The PDK used here is ASAP7 with modified .lib files: the timing, capacitance and power values were changed, while the .lef, .gds and wire RC files are unchanged. All results below are for the modified .lib, and differ from what the original PDK gives.

## src/rtl/wb_arbiter.sv

```systemverilog
// Writeback arbiter: merges ALU and LSU writeback requests round-robin and
// drives the register-file demux select/enable and write data from registers.
module wb_arbiter #(
  parameter  int NUM_REGS   = 32,
  parameter  int DATA_WIDTH = 32,
  localparam int IDX_W      = $clog2(NUM_REGS)
) (
  input  logic                  i_clk,
  input  logic                  i_rst,
  input  logic                  i_alu_valid,
  input  logic [IDX_W-1:0]      i_alu_rd,
  input  logic [DATA_WIDTH-1:0] i_alu_data,
  output logic                  o_alu_ready,
  input  logic                  i_lsu_valid,
  input  logic [IDX_W-1:0]      i_lsu_rd,
  input  logic [DATA_WIDTH-1:0] i_lsu_data,
  output logic                  o_lsu_ready,
  input  logic                  i_hold,
  output logic [IDX_W-1:0]      o_wb_select,
  output logic                  o_wb_enable,
  output logic [DATA_WIDTH-1:0] o_wb_data,
  output logic                  o_last_src
);

  typedef enum logic {
    SRC_ALU = 1'b0,
    SRC_LSU = 1'b1
  } src_t;

  src_t r_prio;

  logic                  r_wb_enable;
  logic [IDX_W-1:0]      r_wb_select;
  logic [DATA_WIDTH-1:0] r_wb_data;
  logic                  r_last_src;

  logic w_grant_ok;
  logic w_alu_grant;
  logic w_lsu_grant;

  // A lone requester always wins; under contention the priority pointer decides.
  // Reset and hold both suppress every grant so no transfer can slip through.
  always_comb begin
    w_grant_ok  = !i_rst && !i_hold;
    w_alu_grant = w_grant_ok && i_alu_valid && (!i_lsu_valid || (r_prio == SRC_ALU));
    w_lsu_grant = w_grant_ok && i_lsu_valid && (!i_alu_valid || (r_prio == SRC_LSU));
  end

  assign o_alu_ready = w_alu_grant;
  assign o_lsu_ready = w_lsu_grant;

  // x0 writes are accepted and recorded but never strobed into the register file.
  always_ff @(posedge i_clk) begin
    if (i_rst) begin
      r_prio      <= SRC_ALU;
      r_wb_enable <= 1'b0;
      r_wb_select <= '0;
      r_wb_data   <= '0;
      r_last_src  <= 1'b0;
    end else begin
      r_wb_enable <= 1'b0;
      if (w_alu_grant) begin
        r_wb_enable <= (i_alu_rd != '0);
        r_wb_select <= i_alu_rd;
        r_wb_data   <= i_alu_data;
        r_last_src  <= 1'b0;
        r_prio      <= SRC_LSU;
      end else if (w_lsu_grant) begin
        r_wb_enable <= (i_lsu_rd != '0);
        r_wb_select <= i_lsu_rd;
        r_wb_data   <= i_lsu_data;
        r_last_src  <= 1'b1;
        r_prio      <= SRC_ALU;
      end
    end
  end

  assign o_wb_enable = r_wb_enable;
  assign o_wb_select = r_wb_select;
  assign o_wb_data   = r_wb_data;
  assign o_last_src  = r_last_src;

endmodule

```

## config.mk

```make
export PLATFORM = asap7
export DESIGN_NAME = wb_arbiter
export DESIGN_NICKNAME = d
export VERILOG_FILES = /design/src/rtl/wb_arbiter.sv
export SDC_FILE = /design/constraint.sdc
export NUM_CORES = 1
export LEC_CHECK = 0
export BUFFER_PORTS_ARGS = -buffer_cell BUFx4_ASAP7_75t_R
export CORE_UTILIZATION = 53
export CORNER = TC
export CTS_BUF_LIST = BUFx8_ASAP7_75t_R BUFx16f_ASAP7_75t_R
export DETAILED_ROUTE_END_ITERATION = 6
export PLACE_DENSITY = 0.87
export RECOVER_POWER = 100
export SYNTH_ARGS = -nofsm -noshare
export SYNTH_HDL_FRONTEND = slang
export SYNTH_SLANG_ARGS = --single-unit
export TC_NLDM_LIB_FILES = /design/modified/asap7sc7p5t_AO_RVT_TT_nldm_211120.lib /design/modified/asap7sc7p5t_INVBUF_RVT_TT_nldm_220122.lib /design/modified/asap7sc7p5t_OA_RVT_TT_nldm_211120.lib /design/modified/asap7sc7p5t_SIMPLE_RVT_TT_nldm_211120.lib /design/modified/asap7sc7p5t_SEQ_RVT_TT_nldm_220123.lib
```

## constraint.sdc

```tcl
# times in ps, capacitances in fF
create_clock -name i_clk -period 650 [get_ports i_clk]
set_input_delay 130 -clock i_clk [delete_from_list [all_inputs] [get_ports i_clk]]
set_output_delay 130 -clock i_clk [all_outputs]
set_load 2 [all_outputs]
```

## asap7_excerpts/config.mk

```make
# Excerpt of asap7/config.mk
# The design's config.mk overrides what is set with ?=.
export DONT_USE_CELLS          = *x1p*_ASAP7* *xp*_ASAP7*
export DONT_USE_CELLS          += SDF* ICG*
export IO_PLACER_H             ?= M4
export IO_PLACER_V             ?= M5
export MIN_ROUTING_LAYER       ?= M2
export MIN_CLK_ROUTING_LAYER   ?= M4
export MAX_ROUTING_LAYER       ?= M7
```

## asap7_excerpts/tech.lef

```lef
# Excerpt of asap7/lef/asap7_tech_1x_201209.lef
LAYER M1
  TYPE ROUTING ;
  DIRECTION VERTICAL ;
  PITCH 0.036 ;
  WIDTH 0.018 ;
END M1
LAYER M2
  TYPE ROUTING ;
  DIRECTION HORIZONTAL ;
  WIDTH 0.018 ;
  PITCH 0.045 0.036 ;
END M2
LAYER M3
  TYPE ROUTING ;
  DIRECTION VERTICAL ;
  PITCH 0.036 ;
  WIDTH 0.018 ;
END M3
LAYER M4
  TYPE ROUTING ;
  DIRECTION HORIZONTAL ;
  PITCH 0.048 ;
  WIDTH 0.024 ;
END M4
LAYER M5
  TYPE ROUTING ;
  DIRECTION VERTICAL ;
  PITCH 0.048 ;
  WIDTH 0.024 ;
END M5
LAYER M6
  TYPE ROUTING ;
  DIRECTION HORIZONTAL ;
  PITCH 0.064 ;
  WIDTH 0.032 ;
END M6
LAYER M7
  TYPE ROUTING ;
  DIRECTION VERTICAL ;
  PITCH 0.064 ;
  WIDTH 0.032 ;
  TYPE ROUTING ;
  DIRECTION VERTICAL ;
END M7
# Excerpt of asap7/lef/asap7sc7p5t_28_R_1x_220121a.lef
SITE asap7sc7p5t
  CLASS CORE ;
  SIZE 0.054 BY 0.270 ;
END asap7sc7p5t
```

## asap7_excerpts/setRC.tcl

```tcl
# Excerpt of asap7/setRC.tcl
# Resistance in kohm and capacitance in fF, per um of wire. Final timing uses extracted values instead.
set_layer_rc -layer M2 -resistance 4.62311E-02 -capacitance 1.84542E-01
set_layer_rc -layer M3 -resistance 3.63251E-02 -capacitance 1.53955E-01
set_layer_rc -layer M4 -resistance 2.03083E-02 -capacitance 1.89434E-01
set_layer_rc -layer M5 -resistance 1.93005E-02 -capacitance 1.71593E-01
set_layer_rc -layer M6 -resistance 1.18619E-02 -capacitance 1.76146E-01
set_layer_rc -layer M7 -resistance 1.25311E-02 -capacitance 1.47030E-01
set_wire_rc -signal -resistance 3.23151E-02 -capacitance 1.73323E-01
set_wire_rc -clock -resistance 5.13971E-02 -capacitance 1.44549E-01
```

## asap7_excerpts/modified/cells.lib

```liberty
/* modified .lib: these are not the original PDK's values */
/* Excerpt of the modified library that the flow read. Cells: for some kinds of gate, the type with
   the most total area after synthesis of run 1. It also covers part of the worst setup path after
   synthesis of run 1. Delay tables are given for some arcs of that path, cut to the rows and
   columns near its slews and loads. Where several tables fit an arc's edges, the slowest sets its
   delay; tables that set no delay on this path are left out. Further tables are examples, with
   their first few index points only. All files have the units and conditions of the first.
   Everything else is left out. */
/* /design/modified/asap7sc7p5t_AO_RVT_TT_nldm_211120.lib (modified) */
library (asap7sc7p5t_AO_RVT_TT_nldm_211120) {
  delay_model : table_lookup;
  capacitive_load_unit (1,ff);
  leakage_power_unit : "1pW";
  time_unit : "1ps";
  voltage_unit : "1V";
  nom_voltage : 0.7;
  lu_table_template (delay_template_7x7_x1) {
    variable_1 : input_net_transition;
    variable_2 : total_output_net_capacitance;
  }
  cell (AO211x2_ASAP7_75t_R) {
    area : 0.23328;
    leakage_power () {
      value : 232.829;
    }
    pin (Y) {
      direction : output;
      function : "(A1 * A2) + (B) + (C)";
      timing () {
        related_pin : "C";
        timing_sense : positive_unate;
        timing_type : combinational;
        when : "(A1 * !A2 * !B)";
        cell_rise (delay_template_7x7_x1) {
          index_1 ("10, 20, 40");
          index_2 ("1.44, 2.88");
          values ( \
            "22.6448, 26.2421", \
            "26.0366, 29.618", \
            "32.1438, 35.735" \
          );
        }
      }
    }
    pin (A1) {
      direction : input;
      capacitance : 0.759908;
    }
    pin (A2) {
      direction : input;
      capacitance : 0.716008;
    }
    pin (B) {
      direction : input;
      capacitance : 0.688913;
    }
    pin (C) {
      direction : input;
      capacitance : 0.72229;
    }
  }
}
/* /design/modified/asap7sc7p5t_INVBUF_RVT_TT_nldm_220122.lib (modified) */
library (asap7sc7p5t_INVBUF_RVT_TT_nldm_211120) {
  lu_table_template (delay_template_7x7_x1) {
    variable_1 : input_net_transition;
    variable_2 : total_output_net_capacitance;
  }
  cell (BUFx12f_ASAP7_75t_R) {
    area : 0.26244;
    pin (Y) {
      direction : output;
      function : "A";
      timing () {
        related_pin : "A";
        timing_sense : positive_unate;
        timing_type : combinational;
        cell_fall (delay_template_7x7_x1) {
          index_1 ("5, 10, 20");
          index_2 ("5.76, 11.52");
          values ( \
            "26.005, 29.7818", \
            "28.9942, 32.7813", \
            "34.596, 38.3691" \
          );
        }
      }
    }
    pin (A) {
      direction : input;
      capacitance : 1.8743;
    }
  }
  cell (BUFx3_ASAP7_75t_R) {
    area : 0.08748;
    leakage_power () {
      value : 317.186;
    }
    pin (Y) {
      direction : output;
      function : "A";
    }
    pin (A) {
      direction : input;
      capacitance : 0.503672;
    }
  }
  cell (INVx1_ASAP7_75t_R) {
    area : 0.04374;
    leakage_power () {
      value : 84.412;
    }
    pin (Y) {
      direction : output;
      function : "!A";
      timing () {
        related_pin : "A";
        timing_sense : negative_unate;
        timing_type : combinational;
        cell_rise (delay_template_7x7_x1) {
          index_1 ("5, 10");
          index_2 ("1.44, 2.88");
          values ( \
            "14.3682, 22.7402", \
            "16.9592, 25.2768" \
          );
        }
      }
    }
    pin (A) {
      direction : input;
      capacitance : 0.52074;
    }
  }
  cell (INVx3_ASAP7_75t_R) {
    area : 0.0729;
    pin (Y) {
      direction : output;
      function : "!A";
      timing () {
        related_pin : "A";
        timing_sense : negative_unate;
        timing_type : combinational;
        cell_fall (delay_template_7x7_x1) {
          index_1 ("5, 10, 20");
          index_2 ("1.44, 2.88");
          values ( \
            "7.33625, 9.64384", \
            "9.38871, 12.1846", \
            "12.2437, 16.0422" \
          );
        }
      }
    }
    pin (A) {
      direction : input;
      capacitance : 1.48416;
    }
  }
}
/* /design/modified/asap7sc7p5t_OA_RVT_TT_nldm_211120.lib (modified) */
library (asap7sc7p5t_OA_RVT_TT_nldm_211120) {
  lu_table_template (delay_template_7x7_x1) {
    variable_1 : input_net_transition;
    variable_2 : total_output_net_capacitance;
  }
  cell (OA211x2_ASAP7_75t_R) {
    area : 0.11664;
    leakage_power () {
      value : 307.385;
    }
    pin (Y) {
      direction : output;
      function : "(A1 * B * C) + (A2 * B * C)";
      timing () {
        related_pin : "A1";
        timing_sense : positive_unate;
        timing_type : combinational;
        cell_rise (delay_template_7x7_x1) {
          index_1 ("5, 10, 20");
          index_2 ("1.44, 2.88, 5.76");
          values ( \
            "39.5948, 45.8961, 56.4168", \
            "41.7155, 48.0247, 58.5329", \
            "46.3738, 52.6602, 63.1375" \
          );
        }
      }
    }
    pin (A1) {
      direction : input;
      capacitance : 0.42464;
    }
    pin (A2) {
      direction : input;
      capacitance : 0.44971;
    }
    pin (B) {
      direction : input;
      capacitance : 0.342616;
    }
    pin (C) {
      direction : input;
      capacitance : 0.351875;
    }
  }
}
/* /design/modified/asap7sc7p5t_SIMPLE_RVT_TT_nldm_211120.lib (modified) */
library (asap7sc7p5t_SIMPLE_RVT_TT_nldm_211120) {
  lu_table_template (delay_template_7x7_x1) {
    variable_1 : input_net_transition;
    variable_2 : total_output_net_capacitance;
  }
  power_lut_template (power_template_7x7_x1) {
    variable_1 : input_transition_time;
    variable_2 : total_output_net_capacitance;
  }
  cell (AND4x1_ASAP7_75t_R) {
    area : 0.10206;
    leakage_power () {
      value : 115.16;
    }
    pin (Y) {
      direction : output;
      function : "(A * B * C * D)";
      timing () {
        related_pin : "A";
        timing_sense : positive_unate;
        timing_type : combinational;
        cell_rise (delay_template_7x7_x1) {
          index_1 ("5, 10, 20");
          index_2 ("0.72, 1.44, 2.88");
          values ( \
            "24.8312, 28.7206, 35.3022", \
            "25.8955, 29.8181, 36.3512", \
            "28.3593, 32.2445, 38.8038" \
          );
        }
      }
      internal_power () {
        related_pin : "D";
        rise_power (power_template_7x7_x1) {
          index_1 ("5, 10, 20");
          index_2 ("0.72, 1.44, 2.88");
          values ( \
            "0.110937, 0.114865, 0.119997", \
            "0.107432, 0.111251, 0.116297", \
            "0.10275, 0.106398, 0.111288" \
          );
        }
      }
    }
    pin (A) {
      direction : input;
      capacitance : 0.457857;
    }
    pin (B) {
      direction : input;
      capacitance : 0.425441;
    }
    pin (C) {
      direction : input;
      capacitance : 0.422964;
    }
    pin (D) {
      direction : input;
      capacitance : 0.43719;
    }
  }
  cell (NAND2x1_ASAP7_75t_R) {
    area : 0.08748;
    leakage_power () {
      value : 199.806;
    }
    pin (Y) {
      direction : output;
      function : "(!A) + (!B)";
      timing () {
        related_pin : "A";
        timing_sense : negative_unate;
        timing_type : combinational;
        cell_rise (delay_template_7x7_x1) {
          index_1 ("5, 10, 20");
          index_2 ("0.72, 1.44");
          values ( \
            "9.75447, 12.5408", \
            "11.3669, 14.2448", \
            "14.8057, 17.6292" \
          );
        }
      }
    }
    pin (A) {
      direction : input;
      capacitance : 0.762441;
    }
    pin (B) {
      direction : input;
      capacitance : 0.762555;
    }
  }
  cell (NOR2x1_ASAP7_75t_R) {
    area : 0.08748;
    leakage_power () {
      value : 179.718;
    }
    pin (Y) {
      direction : output;
      function : "(!A * !B)";
      timing () {
        related_pin : "A";
        timing_sense : negative_unate;
        timing_type : combinational;
        cell_rise (delay_template_7x7_x1) {
          index_1 ("5, 10, 20");
          index_2 ("0.72, 1.44");
          values ( \
            "14.8139, 19.2921", \
            "17.2138, 21.7274", \
            "21.0243, 26.0467" \
          );
        }
      }
    }
    pin (A) {
      direction : input;
      capacitance : 0.89121;
    }
    pin (B) {
      direction : input;
      capacitance : 0.90529;
    }
  }
  cell (OR3x1_ASAP7_75t_R) {
    area : 0.08748;
    leakage_power () {
      value : 166.949;
    }
    pin (Y) {
      direction : output;
      function : "(A) + (B) + (C)";
      timing () {
        related_pin : "A";
        timing_sense : positive_unate;
        timing_type : combinational;
        cell_rise (delay_template_7x7_x1) {
          index_1 ("5, 10, 20");
          index_2 ("0.72, 1.44");
          values ( \
            "12.2403, 15.0558", \
            "13.782, 16.5921", \
            "16.427, 19.2439" \
          );
        }
      }
      internal_power () {
        related_pin : "C";
        rise_power (power_template_7x7_x1) {
          index_1 ("5, 10");
          index_2 ("0.72, 1.44");
          values ( \
            "0.101428, 0.105672", \
            "0.0976886, 0.101853" \
          );
        }
      }
    }
    pin (A) {
      direction : input;
      capacitance : 0.419971;
    }
    pin (B) {
      direction : input;
      capacitance : 0.392674;
    }
    pin (C) {
      direction : input;
      capacitance : 0.392877;
    }
  }
}
/* /design/modified/asap7sc7p5t_SEQ_RVT_TT_nldm_220123.lib (modified) */
library (asap7sc7p5t_SEQ_RVT_TT_nldm_220123) {
  lu_table_template (delay_template_7x7) {
    variable_1 : input_net_transition;
    variable_2 : total_output_net_capacitance;
  }
  power_lut_template (passive_power_template_7x1) {
    variable_1 : input_transition_time;
  }
  cell (DFFHQNx1_ASAP7_75t_R) {
    area : 0.2916;
    leakage_power () {
      value : 261.9;
    }
    pin (QN) {
      direction : output;
      function : "IQN";
      timing () {
        related_pin : "CLK";
        timing_sense : non_unate;
        timing_type : rising_edge;
        cell_rise (delay_template_7x7) {
          index_1 ("5, 10, 20");
          index_2 ("0.72, 1.44, 2.88");
          values ( \
            "48.2922, 53.3113, 61.4857", \
            "50.0696, 55.0944, 63.2706", \
            "53.4257, 58.4519, 66.6272" \
          );
        }
      }
    }
    pin (CLK) {
      direction : input;
      capacitance : 0.337063;
      internal_power () {
        when : "(!D * !QN)";
        fall_power (passive_power_template_7x1) {
          index_1 ("5, 10, 20");
          values ( \
            "1.00995, 1.00391, 0.993531" \
          );
        }
      }
    }
    pin (D) {
      direction : input;
      capacitance : 0.396764;
    }
    ff (IQN,IQNN) {
      clocked_on : "CLK";
      next_state : "!D";
    }
  }
}
```

Results with the modified .lib:
* Word level (Yosys, flattened, before mapping)
Cells that the tools add are included.
Storage, ports and cells: output and inout port bits 41, word-level logic and storage cells 29, input bits 79, register bits 40
Operators by class: muxes and demuxes 8, reductions and logical operators 15, bitwise logic cells 1
Operators by type and width (count):
- $mux 32 | 2
- $mux 5 | 2
- $reduce_bool 5->1 | 2
- $logic_and 1x1->1 | 5
- $logic_not 1->1 | 4
- $mux 1 | 4
- $logic_or 1x1->1 | 2
- $reduce_bool 2->1 | 1
- $reduce_or 2->1 | 1
- $not 1->1 | 1

* Depth between registers and ports, before layout
Gate-level depths: netlist of run 1.
depth in word-level cells 6, depth in mapped cells 8, gate-level depth less buffers 5

* Worst setup path after synthesis of run 1
No wires, ideal clock.
path kind input to output, start point input i_alu_valid, end point output o_alu_ready, path slack 259.9 ps, arrival time 260.1 ps, stages on the path 5, path buffers 2, required time 520.0 ps, cells stage by stage INVx1 -> AO211x2 -> INVx3 -> BUFx12f -> BUFx12f
Between the ends: longest elaborated chain between the ends 2
RTL lines:
- start, declared | line 10 | input logic i_alu_valid,
- $logic_and 1x1->1 (2 in a row) | line 45 | w_alu_grant = w_grant_ok && i_alu_valid && (!i_lsu_valid || (r_prio == SRC_ALU));
- end, declared | line 13 | output logic o_alu_ready,
No other way between the ends.

* Worst setup path in the final report of run 1
Ends and elaborated chain as after synthesis.

* Cells and area after synthesis of run 1, for the excerpt's cell types
Cells by type:
- DFFHQNx1 | count 40, area of all instances 11.664 sq um
- OR3x1 | count 75, area of all instances 6.561 sq um
- AND4x1 | count 37, area of all instances 3.776 sq um
- BUFx3 | count 37, area of all instances 3.237 sq um
- NAND2x1 | count 37, area of all instances 3.237 sq um
- INVx1 | count 42, area of all instances 1.837 sq um
- BUFx12f | count 2, area of all instances 0.525 sq um
- AO211x2 | count 1, area of all instances 0.233 sq um
- OA211x2 | count 2, area of all instances 0.233 sq um
- NOR2x1 | count 1, area of all instances 0.087 sq um
- INVx3 | count 1, area of all instances 0.073 sq um
- other types (9) | count 32, area of all instances 3.645 sq um
- total | count 307, area of all instances 35.109 sq um

* Slew, load and delay along the worst setup path after synthesis of run 1
No wires, ideal clock.
Launch: path kind input to output, arrival at the input port 130.0 ps
Arc by arc:
- INVx1 | arc A to Y, edge in and out fall to rise, slew at the input 0.0 ps, load capacitance 2.47 fF, arc delay 17.8 ps, arrival at the output 147.8 ps
- AO211x2 | arc C to Y, edge in and out rise to rise, slew at the input 34.4 ps, load capacitance 2.87 fF, arc delay 34.0 ps, arrival at the output 181.8 ps
- INVx3 | arc A to Y, edge in and out rise to fall, slew at the input 19.2 ps, load capacitance 2.73 fF, arc delay 15.3 ps, arrival at the output 197.1 ps
- BUFx12f | arc A to Y, edge in and out fall to fall, slew at the input 16.1 ps, load capacitance 5.41 fF, arc delay 32.2 ps, arrival at the output 229.3 ps
- BUFx12f | arc A to Y, edge in and out fall to fall, slew at the input 13.5 ps, load capacitance 5.45 fF, arc delay 30.7 ps, arrival at the output 260.1 ps
At the end point: arrival time 260.1 ps, required time 520.0 ps, path slack 259.9 ps

Results with the modified .lib:
==> flow_summary.json, run 1 <==
{
  "clkSinkCount": 40,
  "ys_warn_count": 1,
  "result_of_the_run": "finished, final reports clean",
  "dp_cells": 425,
  "ys_types": 20,
  "synth_largest_area_cell": "DFFHQNx1_ASAP7_75t_R",
  "detail_route.wirelength_um": 726,
  "cts_tree": "built",
  "ys_top_cells_by_area": "DFFHQNx1_ASAP7_75t_R 33%, OR3x1_ASAP7_75t_R 19%, AND4x1_ASAP7_75t_R 11%",
  "postPlaceCellArea_um2": 42.82,
  "synthesis.area_um2": 35.11,
  "floorplan.die.width_um": 10.14,
  "worstSetupStartpointType": "input pin",
  "cts-root-buf": "BUFx8_ASAP7_75t_R",
  "critical-path-top-delay-family": "buffers and inverters",
  "critPathSlowestCell": "AO211x2_ASAP7_75t_R",
  "yosysSeqAreaShare": 0.3322,
  "cts.reportedPaths.clkPinSlew_ps": 22,
  "drc": 0,
  "setup_viol": 0,
  "rsz0062_at_grt": "no",
  "critPathCaptureType": "output pin",
  "critical_path.max_stage_delay_ps": 71,
  "max-slew-margin-rel": 0.4357,
  "die_h_um": 10.14,
  "die-area_um2": 102.8,
  "mappedNetlistNets": 386,
  "dr_wl_cell_um": 1.677,
  "grt_max_degree": 56,
  "timing.fmax_ghz": 2.053,
  "grt_pass1_vias": 2703,
  "final_layout_size_suffix_gt1_frac": 0.3600,
  "antenna_violating_nets_post_route": 0,
  "final_min_period_over_clock_period": 0.7493,
  "portBuffers": 119,
  "layout.core_utilization": 0.6924,
  "placement_rows": 29,
  "syn-mean-instance-area_um2": 0.1144,
  "power_density_nw_per_um2": 5846,
  "detailedRoute.firstPassIterationCount": 2,
  "via_count": 2720,
  "cts.hold.buffers_added": 0,
  "finalNetCount": 453,
  "cts_repair_resize_count": 0,
  "io_pins": 120,
  "worst-setup-path-type": "input pin to output pin",
  "cts-root-to-sink-buffers": 2,
  "worst-path-stages": 5,
  "power_leakage_uw": 0.06119,
  "timing.setup.tns_ps": 0,
  "period_needed_ps": 487.0,
  "timing.critical_path.cells": "BUFx4, INVx1, AO211x2, INVx1, BUFx4",
  "worstPathRequired_ps": 520,
  "instances_no_fill": 433,
  "hold_path.class": "flop to flop",
  "postSynthRegisterBits": 40,
  "design.core.area_um2": 63.42,
  "finalHoldViolations": 0,
  "drv_slew": 0,
  "synthToLayoutAreaGrowth_pct": 25.08,
  "max-vdd-ir-drop_v": 0.001947,
  "gp_congestion": 0.5314,
  "grt_first_pass_wirelength_um": 1165,
  "dp_hpwl_um": 541.5,
  "cp_max_fo": 39,
  "clock-skew-final_ps": 2.288,
  "initial_util": 0.5536,
  "synth_top_area_frac": 0.3322,
  "critPathBufInv": 4,
  "cap_violations": 0,
  "cts_post_setup_buffers_inserted": 0,
  "gr-usage-all-layers": 0.08851,
  "avgViaCountPerCell": 6.282,
  "worstSkewPairLatency_ps": 75,
  "layout.cell_area.non_filler_um2": 43.92,
  "timing.reg2reg.worst_path_depth": 6,
  "drt-initial-drc-count": 39,
  "wp_data_arrival_ps": 357,
  "htreeDepth": 2,
  "tritoncts.num_buffers": 5,
  "most_common_cell_after_layout_fill_and_taps_aside": "BUFx4_ASAP7_75t_R",
  "hold_path_depth": 2,
  "final_cell_mix": "119 x BUFx4_ASAP7_75t_R, 75 x OR3x1_ASAP7_75t_R, 45 x INVx1_ASAP7_75t_R",
  "gr-total-overflow": 0,
  "synthCells": 307,
  "worstMarginPinSlew_ps": 180.6,
  "num_antenna_cells": 0
}
[logic make-up (layout without fill, tap and decap cells)]
kind of cell	after synthesis	count (layout)	synth area share
simple gates	154	154	0.4007
flops	40	40	0.3322
buf+inv	107	175	0.2442
compound gates	6	6	0.02284
[Yosys cell counts, drive strengths merged]
cell / count
AND3: 1
AND4: 37
AO21: 1
AO211: 1
AO22: 1
BUF: 63
DFFHQN: 40
INV: 44
NAND2: 37
NOR2: 1
OA211: 2
OAI21: 1
OR2: 1
OR3: 75
OR5: 2
[path summary, 6_finish.rpt]
kind,endpoint,slack (ps),from
worst max register to register,o_wb_data[31]$_SDFFE_PP0P_,281,r_prio$_SDFFE_PP0P_
worst min register to register,o_wb_data[18]$_SDFFE_PP0P_,63,o_wb_data[18]$_SDFFE_PP0P_
worst max-delay path,o_alu_ready,163,i_alu_valid
worst min-delay path,o_wb_data[18]$_SDFFE_PP0P_,63,o_wb_data[18]$_SDFFE_PP0P_
[through the flow]
step | hold WS, ps | setup slack [ps] | total power, uW
floorplan | 70.84 | 259.9 | 182.1
global placement | 62.62 | 181.0 | 198.4
detailed placement | 62.67 | 177.0 | 198.8
CTS | 63.42 | 177.0 | 257.5
global route | 65.29 | 153.2 | 261.5
finish | 63.00 | 163.0 | 256.7
[worst register-to-register path: cells and delay by family (launching register included)]
kind | cells | stage delay [ps]
AOI/OAI and AO/OA | 1 | 60
buffers and inverters | 3 | 162
DFF | 1 | 67
and+or+nand+nor | 2 | 69
[sequential cells by signal (all words and copies together) (netlist names)]
| signal | flops |
|---|---|
| o_wb_data | 32 |
| r_prio | 1 |
| o_wb_enable | 1 |
| o_last_src | 1 |
| o_wb_select | 5 |
[power breakdown]
group          switching (uW)  internal [uW]
Combinational            15.4           36.6
Clock                    19.2           44.2
Sequential               2.79            138
Total                    37.4            219
[per-layer routing]
layer	global-route usage	vias up	routed length [um]
M1	-	1113	-
M2	0.1768	1347	243
M3	0.1542	191	307
M4	0.05353	69	103
M5	0.05537	0	72
M6	0	0	0
M7	0	-	0
[cell type report]
type	instances	area, um2
flip-flops and latches	40	11.66
clock inverters	2	0.08748
fillers	357	19.51
repair buffers	123	12.60
multi-input cells	160	14.89
inverters	44	1.939
well taps	58	1.691
clock buffers	6	1.050
(Power assumes the default switching activity.)
==> run 2: changes to the inputs <==
--- a/config.mk
+++ b/config.mk
@@ -6,11 +6,11 @@
 export NUM_CORES = 1
 export LEC_CHECK = 0
 export BUFFER_PORTS_ARGS = -buffer_cell BUFx4_ASAP7_75t_R
-export CORE_UTILIZATION = 53
+export CORE_UTILIZATION = 49
 export CORNER = TC
 export CTS_BUF_LIST = BUFx8_ASAP7_75t_R BUFx16f_ASAP7_75t_R
 export DETAILED_ROUTE_END_ITERATION = 6
-export PLACE_DENSITY = 0.87
+export PLACE_DENSITY = 0.82
 export RECOVER_POWER = 100
 export SYNTH_ARGS = -nofsm -noshare
 export SYNTH_HDL_FRONTEND = slang
==> constraint.sdc (replaced) <==
# times in ps, capacitances in fF
create_clock -name i_clk -period 500 [get_ports i_clk]
set_input_delay 100 -clock i_clk [delete_from_list [all_inputs] [get_ports i_clk]]
set_output_delay 100 -clock i_clk [all_outputs]
set_load 2 [all_outputs]
Results with the modified .lib:
==> run 2 against run 1 <==
Effect of this change: worst hold slack about the same; setup slack worse by 39 ps; largest power group unchanged; sequential cell count unchanged; utilization down 6.7 points.
==> flow_summary.json, run 2 (same netlist as run 1, synthesis figures left out) <==
{
  "hold_path.class": "flop to flop",
  "wp_data_arrival_ps": 276,
  "design.core.area_um2": 70.51,
  "worst_hold_startpoint": "o_wb_data[5]$_SDFFE_PP0P_",
  "detail_route.wirelength_um": 744,
  "worstPathRequired_ps": 400,
  "cpMostUsedCell": "BUFx4_ASAP7_75t_R",
  "cts_repair_resize_count": 0,
  "hold_path_end": "o_wb_data[5]$_SDFFE_PP0P_",
  "cts_tree": "built",
  "max-vdd-ir-drop_v": 0.002138,
  "htreeDepth": 2,
  "final_layout_size_suffix_gt1_frac": 0.3660,
  "clkSinkCount": 40,
  "drv_slew": 0,
  "cts-root-buf": "BUFx8_ASAP7_75t_R",
  "worst-setup-path-type": "input pin to output pin",
  "grt_max_degree": 39,
  "critical_path.max_stage_delay_ps": 66,
  "cp_max_fo": 4,
  "worstSetupStartpointType": "input pin",
  "timing.critical_path.cells": "BUFx4, NOR2x1, OA211x2, BUFx4",
  "power_leakage_uw": 0.06136,
  "critPathSlowestCell": "OA211x2_ASAP7_75t_R",
  "final_cell_mix": "119 x BUFx4_ASAP7_75t_R, 75 x OR3x1_ASAP7_75t_R, 44 x INVx1_ASAP7_75t_R",
  "avgViaCountPerCell": 6.130,
  "m2_length_um": 272,
  "m4_length_um": 80,
  "critical_path.reg2reg.startpoint": "r_prio$_SDFFE_PP0P_",
  "tritoncts.num_buffers": 5,
  "finalNetCount": 455,
  "hold_path_depth": 2,
  "cts.hold.buffers_added": 0,
  "most_common_cell_after_layout_fill_and_taps_aside": "BUFx4_ASAP7_75t_R",
  "finalHoldViolations": 0,
  "num_antenna_cells": 0,
  "result_of_the_run": "finished, final reports clean",
  "via_count": 2691,
  "worstSkewPairLatency_ps": 75,
  "dr_wl_cell_um": 1.695,
  "cts-root-to-sink-buffers": 2,
  "setup_viol": 0,
  "timing.reg2reg.worst_path_depth": 4,
  "power_density_nw_per_um2": 7442,
  "timing.setup.tns_ps": 0,
  "final_min_period_over_clock_period": 0.7512,
  "period_needed_ps": 375.6,
  "placement_rows": 31,
  "grt_pass1_vias": 2755,
  "portBuffers": 119,
  "gr-usage-all-layers": 0.08386,
  "rsz0062_at_grt": "no",
  "cts_post_setup_buffers_inserted": 0,
  "max-slew-margin-rel": 0.4857,
  "worstMarginPinSlew_ps": 164.6,
  "cts.reportedPaths.clkPinSlew_ps": 23,
  "io_pins": 120,
  "timing.fmax_ghz": 2.663,
  "cap_violations": 0,
  "synthToLayoutAreaGrowth_pct": 25.62,
  "gp_congestion": 0.5170,
  "route.m3.wl_um": 318,
  "clock-skew-final_ps": 1.594,
  "critical-path-top-delay-family": "buffers and inverters",
  "largest_register_ff_count": 32,
  "ff2ff_setup_slack_ps": 180,
  "floorplan.die.width_um": 10.46,
  "detailedRoute.firstPassIterationCount": 2,
  "antenna_violating_nets_post_route": 0,
  "die_h_um": 10.46,
  "critPathCaptureType": "output pin",
  "initial_util": 0.4979,
  "critPathBufInv": 2,
  "drc": 0,
  "top_signal_layer_used": "M5",
  "dp_cells": 431,
  "dp_hpwl_um": 561.2,
  "r2r-end": "o_last_src$_SDFFE_PP0P_",
  "grt_first_pass_wirelength_um": 1196,
  "gr-total-overflow": 0,
  "drt-initial-drc-count": 75,
  "die-area_um2": 109.5,
  "instances_no_fill": 439
}
-- run 2: worst min-delay path, stage by stage (launching register included) --
cell and delay, ps:
DFFHQNx1_ASAP7_75t_R 56, NAND2x1_ASAP7_75t_R 9, AND4x1_ASAP7_75t_R 15
-- run 2: stage by stage --
| step | hold WS (ps) | instance area (um2) | utilization | setup slack [ps] | total power [uW] |
|---|---|---|---|---|---|
| 5_1_grt | 64.86 | 44.10 | 0.6255 | 114.6 | 335.2 |
| 3_3_place_gp | 62.78 | 43.17 | 0.6123 | 122.2 | 258.4 |
| 4_1_cts | 63.35 | 44.25 | 0.6276 | 123.7 | 330.3 |
| 3_5_place_dp | 62.73 | 43.17 | 0.6123 | 115.9 | 258.8 |
| 6_report | 62.97 | 44.10 | 0.6255 | 124.4 | 328.2 |
| 2_1_floorplan | 70.84 | 35.11 | - | 169.9 | 236.7 |
-- run 2: how the worst max path moves through the flow --
stage / slack (ps) / depth (start not counted) / end / start
after floorplan: 170 / 5 / o_alu_ready / i_alu_valid
after global placement: 122 / 6 / o_wb_data[28]$_SDFFE_PP0P_ / i_alu_valid
after detailed placement: 116 / 6 / o_wb_data[30]$_SDFFE_PP0P_ / i_alu_valid
after CTS: 124 / 4 / o_lsu_ready / i_hold
after global routing: 115 / 3 / o_lsu_ready / r_prio$_SDFFE_PP0P_
final: 124 / 4 / o_lsu_ready / i_hold
-- run 2: layout make-up --
type | instances | area [um2]
sequential | 40 | 11.66
multi-input combinational | 160 | 14.89
clock buffer | 5 | 0.8748
timing repair buffer | 125 | 12.74
inverter | 44 | 1.925
clock inverter | 3 | 0.2041
fill | 392 | 26.40
tap | 62 | 1.808
-- run 2: per-layer routing --
layer	GRT usage	up-vias
M7	0	-
M5	0.04818	0
M1	-	1117
M3	0.1551	183
M6	0	0
M2	0.1742	1318
M4	0.03674	73
-- run 2: where the power goes --
| part | total (uW) | switching, uW | leakage [uW] | internal [uW] |
|---|---|---|---|---|
| Sequential | 184 | 3.66 | 0.0102 | 180 |
| Clock | 76.9 | 26.9 | 0.00219 | 50.0 |
| Combinational | 67.7 | 20.2 | 0.0489 | 47.5 |
| Total | 328 | 50.8 | 0.0614 | 277 |
==> run 3: changes to the inputs <==
--- a/config.mk
+++ b/config.mk
@@ -6,11 +6,11 @@
 export NUM_CORES = 1
 export LEC_CHECK = 0
 export BUFFER_PORTS_ARGS = -buffer_cell BUFx4_ASAP7_75t_R
-export CORE_UTILIZATION = 49
+export CORE_UTILIZATION = 44
 export CORNER = TC
 export CTS_BUF_LIST = BUFx8_ASAP7_75t_R BUFx16f_ASAP7_75t_R
 export DETAILED_ROUTE_END_ITERATION = 6
-export PLACE_DENSITY = 0.82
+export PLACE_DENSITY = 0.78
 export RECOVER_POWER = 100
 export SYNTH_ARGS = -nofsm -noshare
 export SYNTH_HDL_FRONTEND = slang
==> constraint.sdc (replaced) <==
# times in ps, capacitances in fF
create_clock -name i_clk -period 340 [get_ports i_clk]
set_input_delay 68 -clock i_clk [delete_from_list [all_inputs] [get_ports i_clk]]
set_output_delay 68 -clock i_clk [all_outputs]
set_load 2 [all_outputs]
Results with the modified .lib:
==> run 3 against run 2 <==
Effect of this change: worst hold slack lost 23 ps; sequential cell count unchanged; combinational power increased by 52%; largest power group unchanged.
==> flow_summary.json, run 3 (same netlist as run 1, synthesis figures left out) <==
{
  "result_of_the_run": "finished, final reports clean",
  "design_power_total_uw": 494.2,
  "timing.fmax_ghz": 3.069,
  "htreeDepth": 2,
  "gr-usage-all-layers": 0.07532,
  "worstPathRequired_ps": 272,
  "drc": 0,
  "finalHoldViolations": 0,
  "critical_path.max_stage_delay_ps": 59,
  "tritoncts.num_buffers": 5,
  "io_pins": 120,
  "worst_hold_startpoint": "i_hold",
  "die-area_um2": 119.5,
  "dp_hpwl_um": 581.9,
  "critPathBufInv": 3,
  "clkSinkCount": 40,
  "critical-path-top-delay-family": "buffers and inverters",
  "portBuffers": 119,
  "cts_tree": "built",
  "worstSetupStartpointType": "flop",
  "most_common_cell_after_layout_fill_and_taps_aside": "BUFx4_ASAP7_75t_R",
  "cts.hold.buffers_added": 0,
  "layout.core_utilization": 0.5905,
  "critPathCaptureType": "output pin",
  "grt_pass1_vias": 2787,
  "antenna_violating_nets_post_route": 0,
  "worstSkewPairLatency_ps": 75,
  "fillers": 424,
  "detailedRoute.firstPassIterationCount": 3,
  "power_leakage_uw": 0.06396,
  "final_layout_size_suffix_gt1_frac": 0.3824,
  "finalNetCount": 465,
  "drv_slew": 0,
  "max-vdd-ir-drop_v": 0.002622,
  "num_antenna_cells": 0,
  "detail_route.wirelength_um": 732,
  "cts-root-to-sink-buffers": 2,
  "rsz0062_at_grt": "no",
  "drt-initial-drc-count": 54,
  "gp_congestion": 0.5260,
  "timing.critical_path.cells": "INVx2, AO211x2, INVx3, BUFx4f",
  "grt_first_pass_wirelength_um": 1202,
  "final.hold.worst_slack_ps": 40.35,
  "worst-setup-path-type": "flop to output pin",
  "timing.setup.tns_ps": 0,
  "r2r-end": "o_wb_select[2]$_SDFFE_PP0P_",
  "power_density_nw_per_um2": 10940,
  "critical_path.reg2reg.startpoint": "r_prio$_SDFFE_PP0P_",
  "gr-total-overflow": 0,
  "initial_util": 0.4588,
  "hold_path_end": "r_prio$_SDFFE_PP0P_",
  "hold_path.class": "input pin to flop",
  "hold_path_depth": 3,
  "post_placement_setup_slack_ps": 19.31,
  "timing.reg2reg.worst_path_depth": 6,
  "synthToLayoutAreaGrowth_pct": 28.69,
  "worst-path-stages": 4,
  "cp_max_fo": 15,
  "max-slew-margin-rel": 0.7302,
  "final_min_period_over_clock_period": 0.9582,
  "cts-root-buf": "BUFx8_ASAP7_75t_R",
  "worst_path_setup_slack_after_routing_ps": 14.20,
  "final_cell_mix": "118 x BUFx4_ASAP7_75t_R, 75 x OR3x1_ASAP7_75t_R, 44 x INVx1_ASAP7_75t_R",
  "via_count": 2725,
  "critPathSlowestCell": "DFFHQNx1_ASAP7_75t_R",
  "grt_max_degree": 23,
  "worstMarginPinSlew_ps": 86.35,
  "dr_wl_cell_um": 1.623,
  "floorplan.die.width_um": 10.93,
  "period_needed_ps": 325.8,
  "die_h_um": 10.93,
  "wp_data_arrival_ps": 258,
  "largest_register_ff_count": 32,
  "ff2ff_setup_slack_ps": 72,
  "avgViaCountPerCell": 6.042,
  "cts.reportedPaths.clkPinSlew_ps": 22,
  "placement_rows": 32,
  "design.core.area_um2": 76.52,
  "setup_viol": 0,
  "cap_violations": 0,
  "clock-skew-final_ps": 2.352
}
==> run 3: per-stage QoR <==
stage | std cells | area [um2]
after global routing | 451 | 45.18
after CTS | 451 | 45.31
after floorplan | 307 | 35.11
final | 451 | 45.18
after detailed placement | 442 | 44.08
after global placement | 442 | 44.08
==> run 3: report_power, final <==
group          internal, uW  total [uW]  switching [uW]  leakage, uW
sequential              265         270            5.12       0.0102
combinational          72.6         103            30.3       0.0514
clock                  84.5         121            36.9      0.00230
==> run 3: final cells by class <==
cell class                 instances  area [um2]  area share
inverter                          44       1.968     0.04356
sequential                        40       11.66      0.2581
clock buffer                       6       1.050     0.02323
multi-input combinational        160       14.89      0.3295
timing repair buffer             135       13.66      0.3024
tap                               64       1.866     0.04130
clock inverter                     2     0.08748    0.001936
==> run 3: worst min-delay path: stages <==
cell                 delay, ps
BUFx4_ASAP7_75t_R           34
OAI21x1_ASAP7_75t_R         14
AND3x1_ASAP7_75t_R          15
==> run 3: per-layer routing <==
layer	vias to the layer above	wire length, um	track usage
M5	0	74	0.04969
M6	0	0	0
M7	-	0	0
M4	71	82	0.03855
M2	1334	275	0.1553
M3	183	300	0.1307
M1	1137	-	-
==> run 3: worst max path at each step <==
stage / from / to / slack (ps)
2_1_floorplan: i_alu_valid / o_wb_data[10]$_SDFFE_PP0P_ / 61
3_3_place_gp: i_alu_valid / o_alu_ready / 24
3_5_place_dp: i_alu_valid / o_alu_ready / 19
4_1_cts: r_prio$_SDFFE_PP0P_ / o_alu_ready / 8
5_1_grt: r_prio$_SDFFE_PP0P_ / o_alu_ready / 4
6_report: r_prio$_SDFFE_PP0P_ / o_alu_ready / 14
==> run 3: what timing repair did <==
action	in CTS	in global routing
setup endpoints to repair	1	0
setup buffers	1	0
gates resized for setup	1	0
